<file path="config.mk">
export PLATFORM = asap7
export DESIGN_NAME = multicycle_control_unit
export DESIGN_NICKNAME = d
export VERILOG_FILES = /design/src/rtl/cu_pkg.sv /design/src/rtl/cu_decoder.sv /design/src/rtl/multicycle_control_unit.sv
export SDC_FILE = /design/constraint.sdc
export NUM_CORES = 1
export LEC_CHECK = 0
export ABC_AREA = 1
export BUFFER_PORTS_ARGS = -buffer_cell BUFx2_ASAP7_75t_R
export CAP_MARGIN = 30
export CORE_UTILIZATION = 53
export CORNER = BC
export DETAILED_ROUTE_END_ITERATION = 12
export PLACE_DENSITY_LB_ADDON = 0.2
export RECOVER_POWER = 50
export SLEW_MARGIN = 20
export SYNTH_ARGS = -nofsm -noshare
export SYNTH_HDL_FRONTEND = slang
export SYNTH_SLANG_ARGS = --single-unit
</file>
<file path="constraint.sdc">
# times in ps, capacitances in fF
create_clock -name clk -period 230 [get_ports clk]
set_clock_uncertainty 5 [all_clocks]
set_input_delay 46 -clock clk [delete_from_list [all_inputs] [get_ports clk]]
set_output_delay 46 -clock clk [all_outputs]
set_load 1 [all_outputs]
</file>
<file path="src/rtl/cu_pkg.sv">
// Shared definitions for the multi-cycle control unit: opcodes, state encoding,
// ALU operation codes, PC source selects and the decoded instruction class.
package cu_pkg;

  localparam logic [5:0] OPC_ADD  = 6'b000000;
  localparam logic [5:0] OPC_SUB  = 6'b000010;
  localparam logic [5:0] OPC_SLT  = 6'b000100;
  localparam logic [5:0] OPC_AND  = 6'b010001;
  localparam logic [5:0] OPC_OR   = 6'b010010;
  localparam logic [5:0] OPC_XOR  = 6'b010100;
  localparam logic [5:0] OPC_SW   = 6'b100110;
  localparam logic [5:0] OPC_LW   = 6'b100111;
  localparam logic [5:0] OPC_BEQ  = 6'b110000;
  localparam logic [5:0] OPC_JMP  = 6'b110010;
  localparam logic [5:0] OPC_HALT = 6'b111111;

  localparam logic [2:0] ALU_ADD = 3'b000;
  localparam logic [2:0] ALU_SUB = 3'b001;
  localparam logic [2:0] ALU_OR  = 3'b011;
  localparam logic [2:0] ALU_AND = 3'b100;
  localparam logic [2:0] ALU_XOR = 3'b110;
  localparam logic [2:0] ALU_SLT = 3'b111;

  localparam logic [1:0] PCSRC_SEQ = 2'b00;
  localparam logic [1:0] PCSRC_BR  = 2'b01;
  localparam logic [1:0] PCSRC_JMP = 2'b10;

  typedef enum logic [2:0] {
    S_IF    = 3'd0,
    S_ID    = 3'd1,
    S_EXE_R = 3'd2,
    S_EXE_M = 3'd3,
    S_EXE_B = 3'd4,
    S_MEM   = 3'd5,
    S_WB    = 3'd6,
    S_HALT  = 3'd7
  } state_e;

  typedef enum logic [2:0] {
    CL_R, CL_MEM, CL_BR, CL_JMP, CL_HALT, CL_ILL
  } op_class_e;

endpackage

</file>
<file path="src/rtl/cu_decoder.sv">
// Combinational opcode decoder: instruction class, ALU function and LW flag.
// Opcodes wider than 6 bits must carry zeros in the upper bits to decode.
module cu_decoder
  import cu_pkg::*;
#(
  parameter int OP_W    = 6,
  parameter int ALUOP_W = 3
) (
  input  logic [OP_W-1:0]    op,
  output op_class_e          op_class,
  output logic [ALUOP_W-1:0] alu_op,
  output logic               is_lw
);

  // NOTE: every output gets a default before the case so no latch is inferred.
  always_comb begin
    op_class = CL_ILL;
    alu_op   = '0;
    is_lw    = 1'b0;
    case (op)
      OP_W'(OPC_ADD):  begin op_class = CL_R;   alu_op = ALUOP_W'(ALU_ADD); end
      OP_W'(OPC_SUB):  begin op_class = CL_R;   alu_op = ALUOP_W'(ALU_SUB); end
      OP_W'(OPC_SLT):  begin op_class = CL_R;   alu_op = ALUOP_W'(ALU_SLT); end
      OP_W'(OPC_AND):  begin op_class = CL_R;   alu_op = ALUOP_W'(ALU_AND); end
      OP_W'(OPC_OR):   begin op_class = CL_R;   alu_op = ALUOP_W'(ALU_OR);  end
      OP_W'(OPC_XOR):  begin op_class = CL_R;   alu_op = ALUOP_W'(ALU_XOR); end
      OP_W'(OPC_SW):   begin op_class = CL_MEM; alu_op = ALUOP_W'(ALU_ADD); end
      OP_W'(OPC_LW):   begin op_class = CL_MEM; alu_op = ALUOP_W'(ALU_ADD); is_lw = 1'b1; end
      OP_W'(OPC_BEQ):  begin op_class = CL_BR;  alu_op = ALUOP_W'(ALU_SUB); end
      OP_W'(OPC_JMP):  begin op_class = CL_JMP; alu_op = ALUOP_W'(ALU_SUB); end
      OP_W'(OPC_HALT): op_class = CL_HALT;
      default:         op_class = CL_ILL;
    endcase
  end

endmodule

</file>
<file path="src/rtl/multicycle_control_unit.sv">
// Multi-cycle control FSM (IF/ID/EXE/MEM/WB) driving per-state datapath enables.
// Define CU_ILLEGAL_TRAP_EN to trap unknown opcodes into S_HALT; otherwise they retire as NOPs.
module multicycle_control_unit
  import cu_pkg::*;
#(
  parameter int OP_W    = 6,
  parameter int ALUOP_W = 3,
  parameter int MEM_LAT = 1
) (
  input  logic               clk,
  input  logic               reset,
  input  logic [OP_W-1:0]    operation,
  input  logic               zero,
  output logic               PCWre,
  output logic               IRWre,
  output logic               InsMemRW,
  output logic               ALUSrcB,
  output logic               ALUM2Reg,
  output logic               RegWre,
  output logic               RegOut,
  output logic               DataMemRW,
  output logic               ExtSel,
  output logic [1:0]         PCSrc,
  output logic [ALUOP_W-1:0] ALUOp,
  output logic [2:0]         state,
  output logic               instr_done,
  output logic               halted,
  output logic               illegal
);

  localparam int CNT_W = $clog2(MEM_LAT + 1);
  localparam logic [CNT_W-1:0] LAT_LAST = CNT_W'(MEM_LAT - 1);

  state_e             state_q, state_d;
  logic [OP_W-1:0]    op_q;
  logic [CNT_W-1:0]   lat_cnt;

  op_class_e          dis_class, q_class;
  logic [ALUOP_W-1:0] dis_alu_op, q_alu_op;
  logic               dis_is_lw, q_is_lw;
  logic               dis_unused;

  // Dispatch decodes the live opcode in ID; outputs decode the latched copy.
  cu_decoder #(.OP_W(OP_W), .ALUOP_W(ALUOP_W)) u_dec_dispatch (
    .op(operation), .op_class(dis_class), .alu_op(dis_alu_op), .is_lw(dis_is_lw)
  );

  cu_decoder #(.OP_W(OP_W), .ALUOP_W(ALUOP_W)) u_dec_op_q (
    .op(op_q), .op_class(q_class), .alu_op(q_alu_op), .is_lw(q_is_lw)
  );

  assign dis_unused = ^{dis_alu_op, dis_is_lw};

  // NOTE: sequential state uses non-blocking assignments only.
  always_ff @(posedge clk or posedge reset) begin
    if (reset) begin
      state_q <= S_IF;
      op_q    <= '0;
      lat_cnt <= '0;
    end else begin
      state_q <= state_d;
      if (state_q == S_ID) op_q <= operation;
      if (state_q == S_EXE_M)      lat_cnt <= '0;
      else if (state_q == S_MEM)   lat_cnt <= lat_cnt + CNT_W'(1);
    end
  end

  always_comb begin
    state_d   = state_q;
    PCWre     = 1'b0;
    IRWre     = 1'b0;
    ALUSrcB   = 1'b0;
    ALUM2Reg  = 1'b0;
    RegWre    = 1'b0;
    RegOut    = 1'b0;
    DataMemRW = 1'b0;
    PCSrc     = PCSRC_SEQ;
    ALUOp     = '0;
    halted    = 1'b0;
    case (state_q)
      S_IF: begin
        IRWre   = 1'b1;
        state_d = S_ID;
      end
      S_ID: begin
        case (dis_class)
          CL_HALT: state_d = S_HALT;
          CL_JMP: begin
            PCWre   = 1'b1;
            PCSrc   = PCSRC_JMP;
            state_d = S_IF;
          end
          CL_BR:   state_d = S_EXE_B;
          CL_MEM:  state_d = S_EXE_M;
          CL_R:    state_d = S_EXE_R;
          default: begin
`ifdef CU_ILLEGAL_TRAP_EN
            state_d = S_HALT;
`else
            PCWre   = 1'b1;
            state_d = S_IF;
`endif
          end
        endcase
      end
      S_EXE_R: begin
        ALUOp   = q_alu_op;
        state_d = S_WB;
      end
      S_EXE_M: begin
        ALUSrcB = 1'b1;
        ALUOp   = ALUOP_W'(ALU_ADD);
        state_d = S_MEM;
      end
      S_EXE_B: begin
        ALUOp   = ALUOP_W'(ALU_SUB);
        PCWre   = 1'b1;
        PCSrc   = zero ? PCSRC_BR : PCSRC_SEQ;
        state_d = S_IF;
      end
      S_MEM: begin
        ALUSrcB   = 1'b1;
        DataMemRW = (q_class == CL_MEM) && !q_is_lw;
        if (lat_cnt == LAT_LAST) begin
          if (q_is_lw) begin
            state_d = S_WB;
          end else begin
            PCWre   = 1'b1;
            state_d = S_IF;
          end
        end
      end
      S_WB: begin
        RegWre   = 1'b1;
        PCWre    = 1'b1;
        ALUM2Reg = q_is_lw;
        RegOut   = !q_is_lw;
        state_d  = S_IF;
      end
      S_HALT:  halted = 1'b1;
      default: state_d = S_IF;
    endcase
  end

`ifdef CU_ILLEGAL_TRAP_EN
  logic illegal_q;

  always_ff @(posedge clk or posedge reset) begin
    if (reset)                                       illegal_q <= 1'b0;
    else if (state_q == S_ID && dis_class == CL_ILL) illegal_q <= 1'b1;
  end

  assign illegal = illegal_q;
`else
  assign illegal = 1'b0;
`endif

  assign InsMemRW   = 1'b0;
  assign ExtSel     = 1'b1;
  assign instr_done = PCWre;
  assign state      = state_q;

endmodule
</file>
Yosys cells after proc, flatten, opt, wreduce, memory -nomap -nowiden
Cells that the tools add are included.

Register bits: 10. Input bits: 9. Output and inout bits: 20. Logic and storage cells: 79.

$add $sub $neg: 1. Eq/ne operators: 33. Muxes and demuxes: 25. Reduce and logical (&&, ||, !) cells: 17.

Operators by type and width (number): 6-bit == test, second input constant (10); 3-bit case mux with 5 select lines (3); 6-bit by 5-bit == test with 1-bit output, second input constant (6); 3-bit case mux with 6 select lines (1); 3-bit == test, second input constant (5); 1-bit 2-to-1 mux (14); 3-bit by 2-bit == test with 1-bit output, second input constant (4); 6-bit by 2-bit == test with 1-bit output, second input constant (2); 6-bit by 3-bit == test with 1-bit output, second input constant (2); 6-bit logical NOT (2); 3-bit case mux with 4 select lines (1); 6-bit OR reduction (2); 3-bit by 1-bit == test with 1-bit output, second input constant (3); 2-bit OR reduction (4); 3-bit logical NOT (2); 3-bit 2-to-1 mux (2); 3-bit case mux with 2 select lines (1); 6-bit nonzero test (1); 2-bit case mux with 2 select lines (1); 4-bit OR reduction (1); 1-bit case mux with 3 select lines (1); 3-bit OR reduction (1); 2-bit 2-to-1 mux (1); 2-bit inequality test, second input constant (1); 5 further kinds (5).

Depth between registers and ports, before layout
Gate-level depths: netlist of run 1.

Depth after elaboration: 7. Depth in mapped cells: 8. Depth with buffers taken out: 8.

Hierarchy
A second synthesis of run 1 with hierarchy kept.

Cells, all modules: 172. Area, all modules: 20.835 sq um.

By module, submodules not included: multicycle_control_unit (instances 1, cells each 88, area an instance 11.125 sq um, sequential area each 3.791 sq um); cu_decoder (instances 2, cells each 42, area an instance 4.855 sq um, sequential area each 0.000 sq um).

Worst setup path before layout of run 1
No wires, ideal clock.

Kind: register to output. Start point: register op_q[4]. End point: output port instr_done. Arrival time: 156.2 ps. Required time: 179.0 ps. Path slack: 22.8 ps. Cell stages (with the launch flop): 9. Buffers on the path: 1. Cells stage by stage: DFFASRHQNx1 -> INVx3 -> OR4x2 -> INVx2 -> NAND2x1 -> AND3x2 -> NOR2x1 -> OAI21x1 -> BUFx2.

Cells in the longest elaborated chain, start to end: 5.

RTL lines: from (decl) (line multicycle_control_unit.sv:35) `logic [OP_W-1:0] op_q;`; from (signal assigned) (line multicycle_control_unit.sv:62) `if (state_q == S_ID) op_q <= operation;`; 6-bit == test (line cu_decoder.sv:20) `case (op)`; 1-bit 2-to-1 mux (line cu_decoder.sv:20); 1-bit 2-to-1 mux (line multicycle_control_unit.sv:125) `if (q_is_lw) begin`; 1-bit 2-to-1 mux (line multicycle_control_unit.sv:124) `if (lat_cnt == LAT_LAST) begin`; 1-bit case mux with 3 select lines (line multicycle_control_unit.sv:80) `case (state_q)`; to (decl) (line multicycle_control_unit.sv:26) `output logic instr_done,`.

Every way passes these cells.

Worst setup path after layout of run 1
Start point: register op_q[4]. End point: output port PCWre.

Cells in the longest elaborated chain, start to end: 5.

RTL lines: 6-bit == test (line cu_decoder.sv:20); 1-bit 2-to-1 mux (line cu_decoder.sv:20); 1-bit 2-to-1 mux (line multicycle_control_unit.sv:125); 1-bit 2-to-1 mux (line multicycle_control_unit.sv:124); 1-bit case mux with 3 select lines (line multicycle_control_unit.sv:80); to (decl) (line multicycle_control_unit.sv:14) `output logic PCWre,`.

Every way passes these cells.

==> metrics.md, run 1 <==
| Metric | Value |
|---|---|
| Status | `finished, violations left` |
| Violated checks | `negative setup slack` |
| Total clock buffers created by CTS | `3` |
| Hold slack | `24.20 ps` |
| Worst slew slack as a fraction of its limit | `0.8033` |
| Chip width | `7.055 um` |
| Leading cell types in the layout, fill and taps excluded | `28 x BUFx2_ASAP7_75t_R, 18 x NOR2x1_ASAP7_75t_R, 18 x BUFx3_ASAP7_75t_R, 14 x INVx1_ASAP7_75t_R, 11 x TIEHIx1_ASAP7_75t_R` |
| Remaining DRCs | `0` |
| Worst-case setup margin in the final layout | `-2.850 ps` |
| Htree depth | `1` |
| Post-route ant nets | `0` |
| Final clock period utilization by the worst path | `1.012` |
| Setup repair after global routing missed its margin | `yes` |
| Number of storage elements in the synthesis netlist | `10` |
| Global-route wire length before repair | `444 um` |
| Fraction of final layout cells with drive strength greater than 1 | `0.3841` |
| First-iteration detailed-routing DRC count | `32` |
| Post-Syn Area per Cell | `0.1178 um2` |
| Number of primary I/O pins | `29` |
| Detail-routed via count per cell | `5.645` |
| Die height | `7.055 um` |
| Max-slew violations | `0` |
| Critical path startpoint category | `register` |
| Final setup vio count | `2` |
| Overall die area | `49.77 um2` |
| Highest achievable clock rate | `4.295 GHz` |
| Number of unique standard cell types used by synthesis | `33` |
| Total track usage | `0.06838` |
| Clock latency on the worst-skew pair | `28 ps` |
| Number of failing hold endpoints at the final stage | `0` |
| Number of vias after detailed routing | `1129` |
| Area share of the largest cell type after synthesis | `0.2799` |
| Crit end category | `output port` |
| Final HPWL from detailed placement | `216.5 um` |
| DRT Wirelength | `268 um` |
| Crit path kind | `register to output port` |
| Count of cells along the worst register-to-register path | `5` |
| Leak | `11.67 nW` |
| Standard-cell row count | `18` |
| P per Cell Area | `5419 mW/mm2` |
| Slew at the pin closest to its max-slew limit | `62.94 ps` |
| Average wire per cell in the routed design | `1.340 um` |
| Area of the mapped netlist | `13.55 um2` |
| Maximum number of pins on one net before global-route repair | `14` |
| Aggregate global routing overflow | `0` |
| Setup tns final | `-5.543 ps` |
| Relative area change from synthesis to final layout | `30.78%` |
| Largest cells by area after synthesis | `DFFASRHQNx1_ASAP7_75t_R 28%, NOR2x1_ASAP7_75t_R 12%, OAI21x1_ASAP7_75t_R 6.9%` |
| Source of the worst register-to-register timing path | `state[1]$_DFFE_PP0P_` |
| Initial core utilization | `0.5550` |
| Arrival time at the worst endpoint | `182 ps` |
| Synth warn | `1` |
| Antenna Cells | `0` |
| Slowest CP cell | `DFFASRHQNx1_ASAP7_75t_R` |
| Crit path time final | `232.9 ps` |
| Final net count | `175` |
| Layout filler cell count | `163` |
| CTS Root Buffer Type | `BUFx2_ASAP7_75t_R` |
| Most frequent standard cell in the layout excluding fill and tap cells | `BUFx2_ASAP7_75t_R` |
| Required time of the critical path | `179 ps` |
| RR Endpoint | `state[1]$_DFFE_PP0P_` |
| Core area | `24.41 um2` |
| Sequential element share of the synthesized area | `0.2799` |
| Clock slew seen by the registers of the worst setup and hold paths | `13 ps` |
| Max-capacitance violation count | `0` |
| Clock sink total | `10` |
| Worst-path cell chain | `INVx3 -> OR4x2 -> INVx2 -> NAND2x1 -> AND3x2 -> NOR2x1 -> OAI21x1 -> BUFx2` |
| Utilization after layout | `0.7258` |
| Count of input and output buffers | `25` |
| Number of buffers on the longest clock path | `2` |
| Setup slack, reg-to-reg | `55 ps` |
| IR Drop Worst-Case VDD | `2538 uV` |
| Placer Congestion | `0.4887` |
| Count of mapped cells out of synthesis | `115` |
| Number of detailed-routing iterations run before antenna repair | `3` |
| Hold WC Path Type | `input port to asynchronous set/reset pin` |
| CTS tree | `built` |
| Most area-hungry cell type in the Yosys netlist | `DFFASRHQNx1_ASAP7_75t_R` |
| Via count of the first global-routing pass | `1058` |
| Worst-path maximum fanout | `2` |
| Largest stage delay, worst path | `49 ps` |
## through the flow
step,cell area (um2),total power (W),instances,worst slack [ps]
4_1_cts,17.32,0.00009649,195,-1.829
3_3_place_gp,16.32,0.00005858,183,19.39
6_report,17.71,0.00009600,200,-2.850
3_5_place_dp,16.32,0.00005875,183,17.74
2_1_floorplan,14.03,0.00005436,126,22.80
5_1_grt,17.71,0.00009974,200,-10.19
## worst max-delay path by stage
| stage | startpoint | to |
|---|---|---|
| 2_1_floorplan | op_q[4]$_DFFE_PP0P_ | instr_done |
| 3_3_place_gp | operation[4] | PCWre |
| 3_5_place_dp | operation[4] | PCWre |
| 4_1_cts | op_q[4]$_DFFE_PP0P_ | PCWre |
| 5_1_grt | op_q[4]$_DFFE_PP0P_ | PCWre |
| 6_report | op_q[4]$_DFFE_PP0P_ | PCWre |
## worst max-delay path, delay by kind of cell, from the launching register on
family | cells | cell delay [ps]
flops | 1 | 49
compound gates | 1 | 10
simple gates | 4 | 62
buf+inv | 3 | 31
## cells in the mapped netlist, drive strengths merged
cell,instances
NOR2,19
OR5,3
AND3,11
OA21,1
TIELO,1
INV,19
AOI21,4
OR4,2
OAI21,8
TIEHI,1
AO21,10
NAND3,1
NAND2,9
AND4,2
AOI221,1
OA211,1
AND2,3
BUF,8
DFFASRHQN,10
XNOR2,1
## registers in the layout, summed over array words and instances (netlist names)
register	flops
op_q	6
state	3
lat_cnt	1
## cell families (layout without fill, tap and decap cells)
family | count (synthesis) | after routing | share of synthesized area
and+or+nand+nor | 50 | 50 | 0.3563
buffers and inverters | 27 | 65 | 0.1442
AOI/OAI and AO/OA | 25 | 25 | 0.2002
DFF | 10 | 10 | 0.2799
other | 2 | 13 | 0.006459
xor gates and xnor gates | 1 | 1 | 0.01292
## layout make-up
type                       count  area, um2  share of cell area
multi-input combinational     76      7.713              0.4354
sequential                    10      3.791              0.2140
timing repair buffer          43      3.397              0.1918
tap                           36      1.050             0.05926
inverter                      19     0.9769             0.05514
tie                           13     0.5686             0.03210
clock buffer                   3     0.2187             0.01235
## routing by layer
metal	global-route usage	vias to the layer above	wire length, um
M5	0.03157	0	13
M7	0	-	0
M2	0.1458	601	104
M6	0	0	0
M1	-	456	-
M3	0.1378	56	131
M4	0.02003	16	19
## power by group
| part | leakage [nW] | total [W] | switching [W] | internal [W] |
|---|---|---|---|---|
| Combinational | 10.5 | 0.0000164 | 0.0000109 | 0.00000541 |
| Clock | 0.130 | 0.0000382 | 0.0000206 | 0.0000176 |
| Sequential | 1.09 | 0.0000414 | 0 | 0.0000414 |
| Total | 11.7 | 0.0000960 | 0.0000316 | 0.0000644 |
## what timing repair did
item                                    CTS  global route
endpoints found under the setup margin    3             3
pin swaps                                 2             3
setup buffers                             9             5
cloned                                    0             0
hold buffers                              0             0
gates resized for setup                   0             1
(Power assumes the default switching activity.)
==> run 2, diff against run 1 <==
--- a/config.mk
+++ b/config.mk
@@ -6,11 +6,12 @@
 export NUM_CORES = 1
 export LEC_CHECK = 0
 export ABC_AREA = 1
-export BUFFER_PORTS_ARGS = -buffer_cell BUFx2_ASAP7_75t_R
 export CAP_MARGIN = 30
-export CORE_UTILIZATION = 53
+export CORE_UTILIZATION = 55
 export CORNER = BC
 export DETAILED_ROUTE_END_ITERATION = 12
+export DONT_BUFFER_PORTS = 1
+export GPL_TIMING_DRIVEN = 0
 export PLACE_DENSITY_LB_ADDON = 0.2
 export RECOVER_POWER = 50
 export SLEW_MARGIN = 20
==> run 2 against run 1 <==
Compared with the run above:
- the run still ends with negative setup slack unresolved
- combinational power decreased by 22%
- core utilization is 4.6 points lower
- via count down 9.6%
- largest power group unchanged
- first-iteration DRC count fell by 69%
- final cell count fell by 12%
==> metrics.md, run 2 (synthesis gave the netlist of run 1 again) <==
| Metric | Value |
|---|---|
| Max-slew violations | `0` |
| Hold buffer count at cts | `0` |
| Required time of the critical path | `179 ps` |
| Detail-routed via count per cell | `5.801` |
| Top reg by flops | `op_q` |
| Source of the worst register-to-register timing path | `op_q[4]$_DFFE_PP0P_` |
| Largest stage delay, worst path | `49 ps` |
| Max-capacitance violation count | `0` |
| Post-placement setup slack | `13.18 ps` |
| Number of buffers on the longest clock path | `2` |
| Number of detailed-routing iterations run before antenna repair | `2` |
| Relative area change from synthesis to final layout | `19.91%` |
| Total track usage | `0.06662` |
| Setup repair after global routing missed its margin | `yes` |
| Initial core utilization | `0.5672` |
| Worst-case setup margin in the final layout | `-4.251 ps` |
| Setup tns final | `-4.251 ps` |
| Leading cell types in the layout, fill and taps excluded | `18 x NOR2x1_ASAP7_75t_R, 14 x INVx1_ASAP7_75t_R, 12 x BUFx3_ASAP7_75t_R, 11 x TIEHIx1_ASAP7_75t_R, 10 x DFFASRHQNx1_ASAP7_75t_R` |
| Worst-path cell chain | `INVx3 -> OR4x2 -> INVx2 -> NAND2x1 -> AND3x2 -> NOR2x1 -> OAI21x1 -> BUFx3` |
| Hold WC Path Type | `input port to asynchronous set/reset pin` |
| Overall die area | `48.47 um2` |
| Maximum number of pins on one net before global-route repair | `11` |
| Number of vias after detailed routing | `1021` |
| Number of flip-flops under the largest register name | `6` |
| Average wire per cell in the routed design | `1.420 um` |
| Highest achievable clock rate | `4.269 GHz` |
| Number of non-filler instances in the completed layout | `176` |
| DRT Wirelength | `250 um` |
| Via count of the first global-routing pass | `976` |
| Total clock buffers created by CTS | `3` |
| Global-route wire length before repair | `424 um` |
| P per Cell Area | `5756 mW/mm2` |
| Core area | `23.88 um2` |
| Setup slack, reg-to-reg | `64 ps` |
| Arrival time at the worst endpoint | `183 ps` |
| Clock latency on the worst-skew pair | `29 ps` |
| Worst-path maximum fanout | `2` |
| Count of cells along the worst register-to-register path | `7` |
| IR Drop Worst-Case VDD | `1963 uV` |
| Number of failing hold endpoints at the final stage | `0` |
| Crit end category | `output port` |
| Slew at the pin closest to its max-slew limit | `64.70 ps` |
| Post-route ant nets | `0` |
| Crit path kind | `register to output port` |
| Final clock period utilization by the worst path | `1.018` |
| Remaining DRCs | `0` |
| Critical path startpoint category | `register` |
| First-iteration detailed-routing DRC count | `10` |
| Pwr Total | `0.00009350 W` |
| Final net count | `151` |
| Worst slew slack as a fraction of its limit | `0.7978` |
| CTS tree | `built` |
| Violated checks | `negative setup slack` |
| Aggregate global routing overflow | `0` |
| Count of placed standard cells including taps | `162` |
| Fraction of final layout cells with drive strength greater than 1 | `0.2786` |
| Clock slew seen by the registers of the worst setup and hold paths | `15 ps` |
| Antenna Cells | `0` |
| Placer Congestion | `0.4728` |
| Placement Cell Area | `15.08 um2` |
| Count of input and output buffers | `0` |
| Crit path time final | `234.3 ps` |
| Htree depth | `1` |
| Final instance area | `16.24 um2` |
| Die height | `6.962 um` |
| Final HPWL from detailed placement | `197.4 um` |
| Number of primary I/O pins | `29` |
| Leak | `10.42 nW` |
| RR Endpoint | `state[1]$_DFFE_PP0P_` |
| Clock sink total | `10` |
| Standard-cell row count | `18` |
| CTS Root Buffer Type | `BUFx2_ASAP7_75t_R` |
| Final setup vio count | `1` |
| Chip width | `6.962 um` |
| Slowest CP cell | `DFFASRHQNx1_ASAP7_75t_R` |
| Most frequent standard cell in the layout excluding fill and tap cells | `NOR2x1_ASAP7_75t_R` |
| Status | `finished, violations left` |
run 2: cell count changes in the layout (fill, tap and decap cells not counted):
cell and delta:
BUFx12f_ASAP7_75t_R +1, BUFx2_ASAP7_75t_R -21, BUFx3_ASAP7_75t_R -6, BUFx6f_ASAP7_75t_R +2
INVx2_ASAP7_75t_R -1, INVx4_ASAP7_75t_R +1
run 2: worst max-delay path, delay by kind of cell (launching register included):
family / cells / cell delay, ps
compound gates: 1 / 12
simple gates: 4 / 64
flops: 1 / 49
buf+inv: 3 / 29
run 2: what timing repair did:
action | CTS | global route
gates cloned | 0 | 0
pin swaps | 1 | 1
gates resized for setup | 1 | 0
setup buffers | 9 | 2
setup endpoints to repair | 3 | 1
run 2: area by class of cell:
cell class	instances	area, um2
Multi-Input combinational cell	76	7.713
Fill cell	146	7.640
Sequential cell	10	3.791
Tap cell	36	1.050
Inverter	19	1.006
Timing Repair Buffer	11	0.9477
Buffer	8	0.9477
Tie cell	13	0.5686
Clock buffer	3	0.2187
run 2: worst max-delay path by stage:
stage,from,to,depth (start not counted)
2_1_floorplan,op_q[4]$_DFFE_PP0P_,instr_done,8
3_3_place_gp,op_q[4]$_DFFE_PP0P_,instr_done,8
3_5_place_dp,op_q[4]$_DFFE_PP0P_,instr_done,8
4_1_cts,op_q[3]$_DFFE_PP0P_,instr_done,8
5_1_grt,op_q[4]$_DFFE_PP0P_,instr_done,8
6_report,op_q[4]$_DFFE_PP0P_,instr_done,8
run 2: per-stage QoR:
step	hold WS (ps)	utilization
6_report	11.94	0.6801
2_1_floorplan	39.10	-
3_5_place_dp	43.54	0.6313
5_1_grt	10.96	0.6801
3_3_place_gp	43.01	0.6313
4_1_cts	12.24	0.6740
run 2: power by group:
group | switching (W) | leakage (nW) | total, W | internal [W]
Clock | 0.0000217 | 0.130 | 0.0000393 | 0.0000176
Combinational | 0.00000835 | 9.20 | 0.0000128 | 0.00000444
Sequential | 0 | 1.09 | 0.0000414 | 0.0000414
Total | 0.0000300 | 10.4 | 0.0000935 | 0.0000634
run 2: layer usage:
layer	track usage	vias up	routed length, um
M7	0	-	0
M6	0	0	0
M5	0.03739	0	19
M4	0.02381	16	29
M3	0.1223	71	110
M2	0.1461	525	91
M1	-	409	-
==> run 3, diff against run 2 <==
--- a/config.mk
+++ b/config.mk
@@ -7,6 +7,7 @@
 export LEC_CHECK = 0
 export ABC_AREA = 1
 export CAP_MARGIN = 30
+export CORE_ASPECT_RATIO = 0.6
 export CORE_UTILIZATION = 55
 export CORNER = BC
 export DETAILED_ROUTE_END_ITERATION = 12
@@ -17,4 +18,6 @@
 export SLEW_MARGIN = 20
 export SYNTH_ARGS = -nofsm -noshare
 export SYNTH_HDL_FRONTEND = slang
+export SYNTH_HIERARCHICAL = 1
+export SYNTH_MINIMUM_KEEP_SIZE = 0
 export SYNTH_SLANG_ARGS = --single-unit
==> run 3 against run 2 <==
Compared with the run above:
- the run still ends with negative setup slack unresolved
- via count grew 46%
- worst hold slack lost 0.22 ps
- critical path depth grew 1
- sequential cell count is the same
- final cell count grew 30%
- worst setup slack lost 5.6 ps
- maximum frequency shrank 2.4%
- critical path type unchanged
==> metrics.md, run 3 <==
| Metric | Value |
|---|---|
| P per Cell Area | `4569 mW/mm2` |
| Area of the mapped netlist | `20.54 um2` |
| Total clock buffers created by CTS | `3` |
| DRT Wirelength | `398 um` |
| Critical path startpoint category | `register` |
| Count of input and output buffers | `0` |
| Top reg by flops | `op_q` |
| Leading cell types in the layout, fill and taps excluded | `23 x NAND2x1_ASAP7_75t_R, 19 x NOR2x1_ASAP7_75t_R, 14 x AND3x1_ASAP7_75t_R, 12 x NAND3x1_ASAP7_75t_R` |
| Total track usage | `0.07812` |
| Average wire per cell in the routed design | `1.746 um` |
| Most frequent standard cell in the layout excluding fill and tap cells | `NAND2x1_ASAP7_75t_R` |
| Clock sink total | `10` |
| Number of non-filler instances in the completed layout | `228` |
| Arrival time at the worst endpoint | `189 ps` |
| Status | `finished, violations left` |
| Max-slew violations | `0` |
| Global-route track usage on M3 | `0.1517` |
| GRT M2 Usage | `0.1850` |
| Overall die area | `66.60 um2` |
| Number of primary I/O pins | `29` |
| Hold WC Path Type | `input port to asynchronous set/reset pin` |
| Final setup vio count | `2` |
| Remaining DRCs | `0` |
| Core area | `35.94 um2` |
| Violated checks | `negative setup slack` |
| Placer Congestion | `0.5188` |
| Hold buffer count at cts | `0` |
| Largest stage delay, worst path | `43 ps` |
| Max-capacitance violation count | `0` |
| GR Layer Usage M4 | `0.03240` |
| Highest achievable clock rate | `4.169 GHz` |
| Aggregate global routing overflow | `0` |
| Buffers & Inverters on Critical Path | `3` |
| Count of placed standard cells including taps | `214` |
| Detail-routed via count per cell | `6.535` |
| Synth warn | `34` |
| Kind of cell adding the most delay to the critical path | `simple AND/OR/NAND/NOR gates` |
| Setup repair after global routing missed its margin | `yes` |
| Number of detailed-routing iterations run before antenna repair | `2` |
| Worst slew slack as a fraction of its limit | `0.7948` |
| Required time of the critical path | `179 ps` |
| Chip width | `9.890 um` |
| Number of failing hold endpoints at the final stage | `0` |
| First-iteration detailed-routing DRC count | `30` |
| Worst-path cell chain | `INVx2 -> INVx3 -> NOR2x2 -> NAND3x1 -> BUFx3 -> NAND3x1 -> NOR2x1 -> NOR2x1 -> AND4x1` |
| Number of flip-flops under the largest register name | `6` |
| Fraction of final layout cells with drive strength greater than 1 | `0.3557` |
| Number of vias after detailed routing | `1490` |
| Crit path kind | `register to output port` |
| Setup tns final | `-18.82 ps` |
| Initial core utilization | `0.5716` |
| Htree depth | `1` |
| CTS Root Buffer Type | `BUFx2_ASAP7_75t_R` |
| Antenna Cells | `0` |
| Via count of the first global-routing pass | `1420` |
| Count of mapped cells out of synthesis | `169` |
| Leak | `16.33 nW` |
| Post-route ant nets | `0` |
| Die height | `6.734 um` |
| Maximum number of pins on one net before global-route repair | `11` |
| Slowest CP cell | `DFFASRHQNx1_ASAP7_75t_R` |
| Final HPWL from detailed placement | `318.2 um` |
| Worst-case setup margin in the final layout | `-9.894 ps` |
| Standard-cell row count | `17` |
| Utilization after layout | `0.6515` |
| Final clock period utilization by the worst path | `1.043` |
| Hold slack | `11.72 ps` |
| Post-Syn Area per Cell | `0.1216 um2` |
| Crit end category | `output port` |
| CTS tree | `built` |
| Number of buffers on the longest clock path | `2` |
| IR Drop Worst-Case VDD | `1646 uV` |
| Global-route wire length before repair | `661 um` |
| Slew at the pin closest to its max-slew limit | `65.65 ps` |
| Clock latency on the worst-skew pair | `29 ps` |
| Clock slew seen by the registers of the worst setup and hold paths | `14 ps` |
| Crit path time final | `239.9 ps` |
| Worst-path maximum fanout | `3` |
| Placement Cell Area | `22.02 um2` |
| Final instance area | `23.42 um2` |
| Relative area change from synthesis to final layout | `13.98%` |
| Layout filler cell count | `218` |
| Final net count | `205` |
| Most crowded layer after global routing | `M2` |
run 3: layer usage:
metal  up-vias  wire length (um)
M4          19                48
M3         102               182
M2         803               156
M1         566                 -
M7           -                 0
M6           0                 0
M5           0                10
run 3: path summary, 6_finish.rpt:
path                                           from  slack [ps]  cells after the start                    to
worst max-delay path            op_q[2]$_DFFE_PP0P_         -10                      9             DataMemRW
worst min-delay path                          reset          12                      1   op_q[2]$_DFFE_PP0P_
worst max register to register  op_q[2]$_DFFE_PP0P_          55                     10  state[1]$_DFFE_PP0P_
worst min register to register  op_q[1]$_DFFE_PP0P_          48                      2   op_q[1]$_DFFE_PP0P_
max in group asynchronous                     reset         195                      1   lat_cnt$_DFFE_PP0P_
min in group clk                       operation[1]          21                      2   op_q[1]$_DFFE_PP0P_
run 3: through the flow:
stage                     setup WS [ps]  total power, W
after detailed placement         -8.881      0.00006832
after CTS                        -9.500       0.0001070
final                            -9.894       0.0001070
after floorplan                   1.579      0.00006668
after global routing             -16.87       0.0001108
after global placement           -8.371      0.00006786
run 3: what timing repair did:
item / CTS / global route
setup endpoints to repair: 6 / 4
setup buffers: 9 / 2
pin swaps: 5 / 2
gates resized for setup: 6 / 4
run 3: power breakdown:
group	internal, W	switching, W	total, W
logic	0.00000886	0.0000173	0.0000262
clock network	0.0000176	0.0000218	0.0000394
registers	0.0000414	0	0.0000414
run 3: cell type report:
| class | instances | area, um2 | area share |
|---|---|---|---|
| sequential | 10 | 3.791 | 0.1619 |
| buffer | 9 | 1.006 | 0.04296 |
| tap | 34 | 0.9914 | 0.04234 |
| tie | 13 | 0.5686 | 0.02428 |
| multi-input combinational | 119 | 14.07 | 0.6009 |
| timing repair buffer | 11 | 1.006 | 0.04296 |
| inverter | 29 | 1.764 | 0.07534 |
| clock buffer | 3 | 0.2187 | 0.009340 |
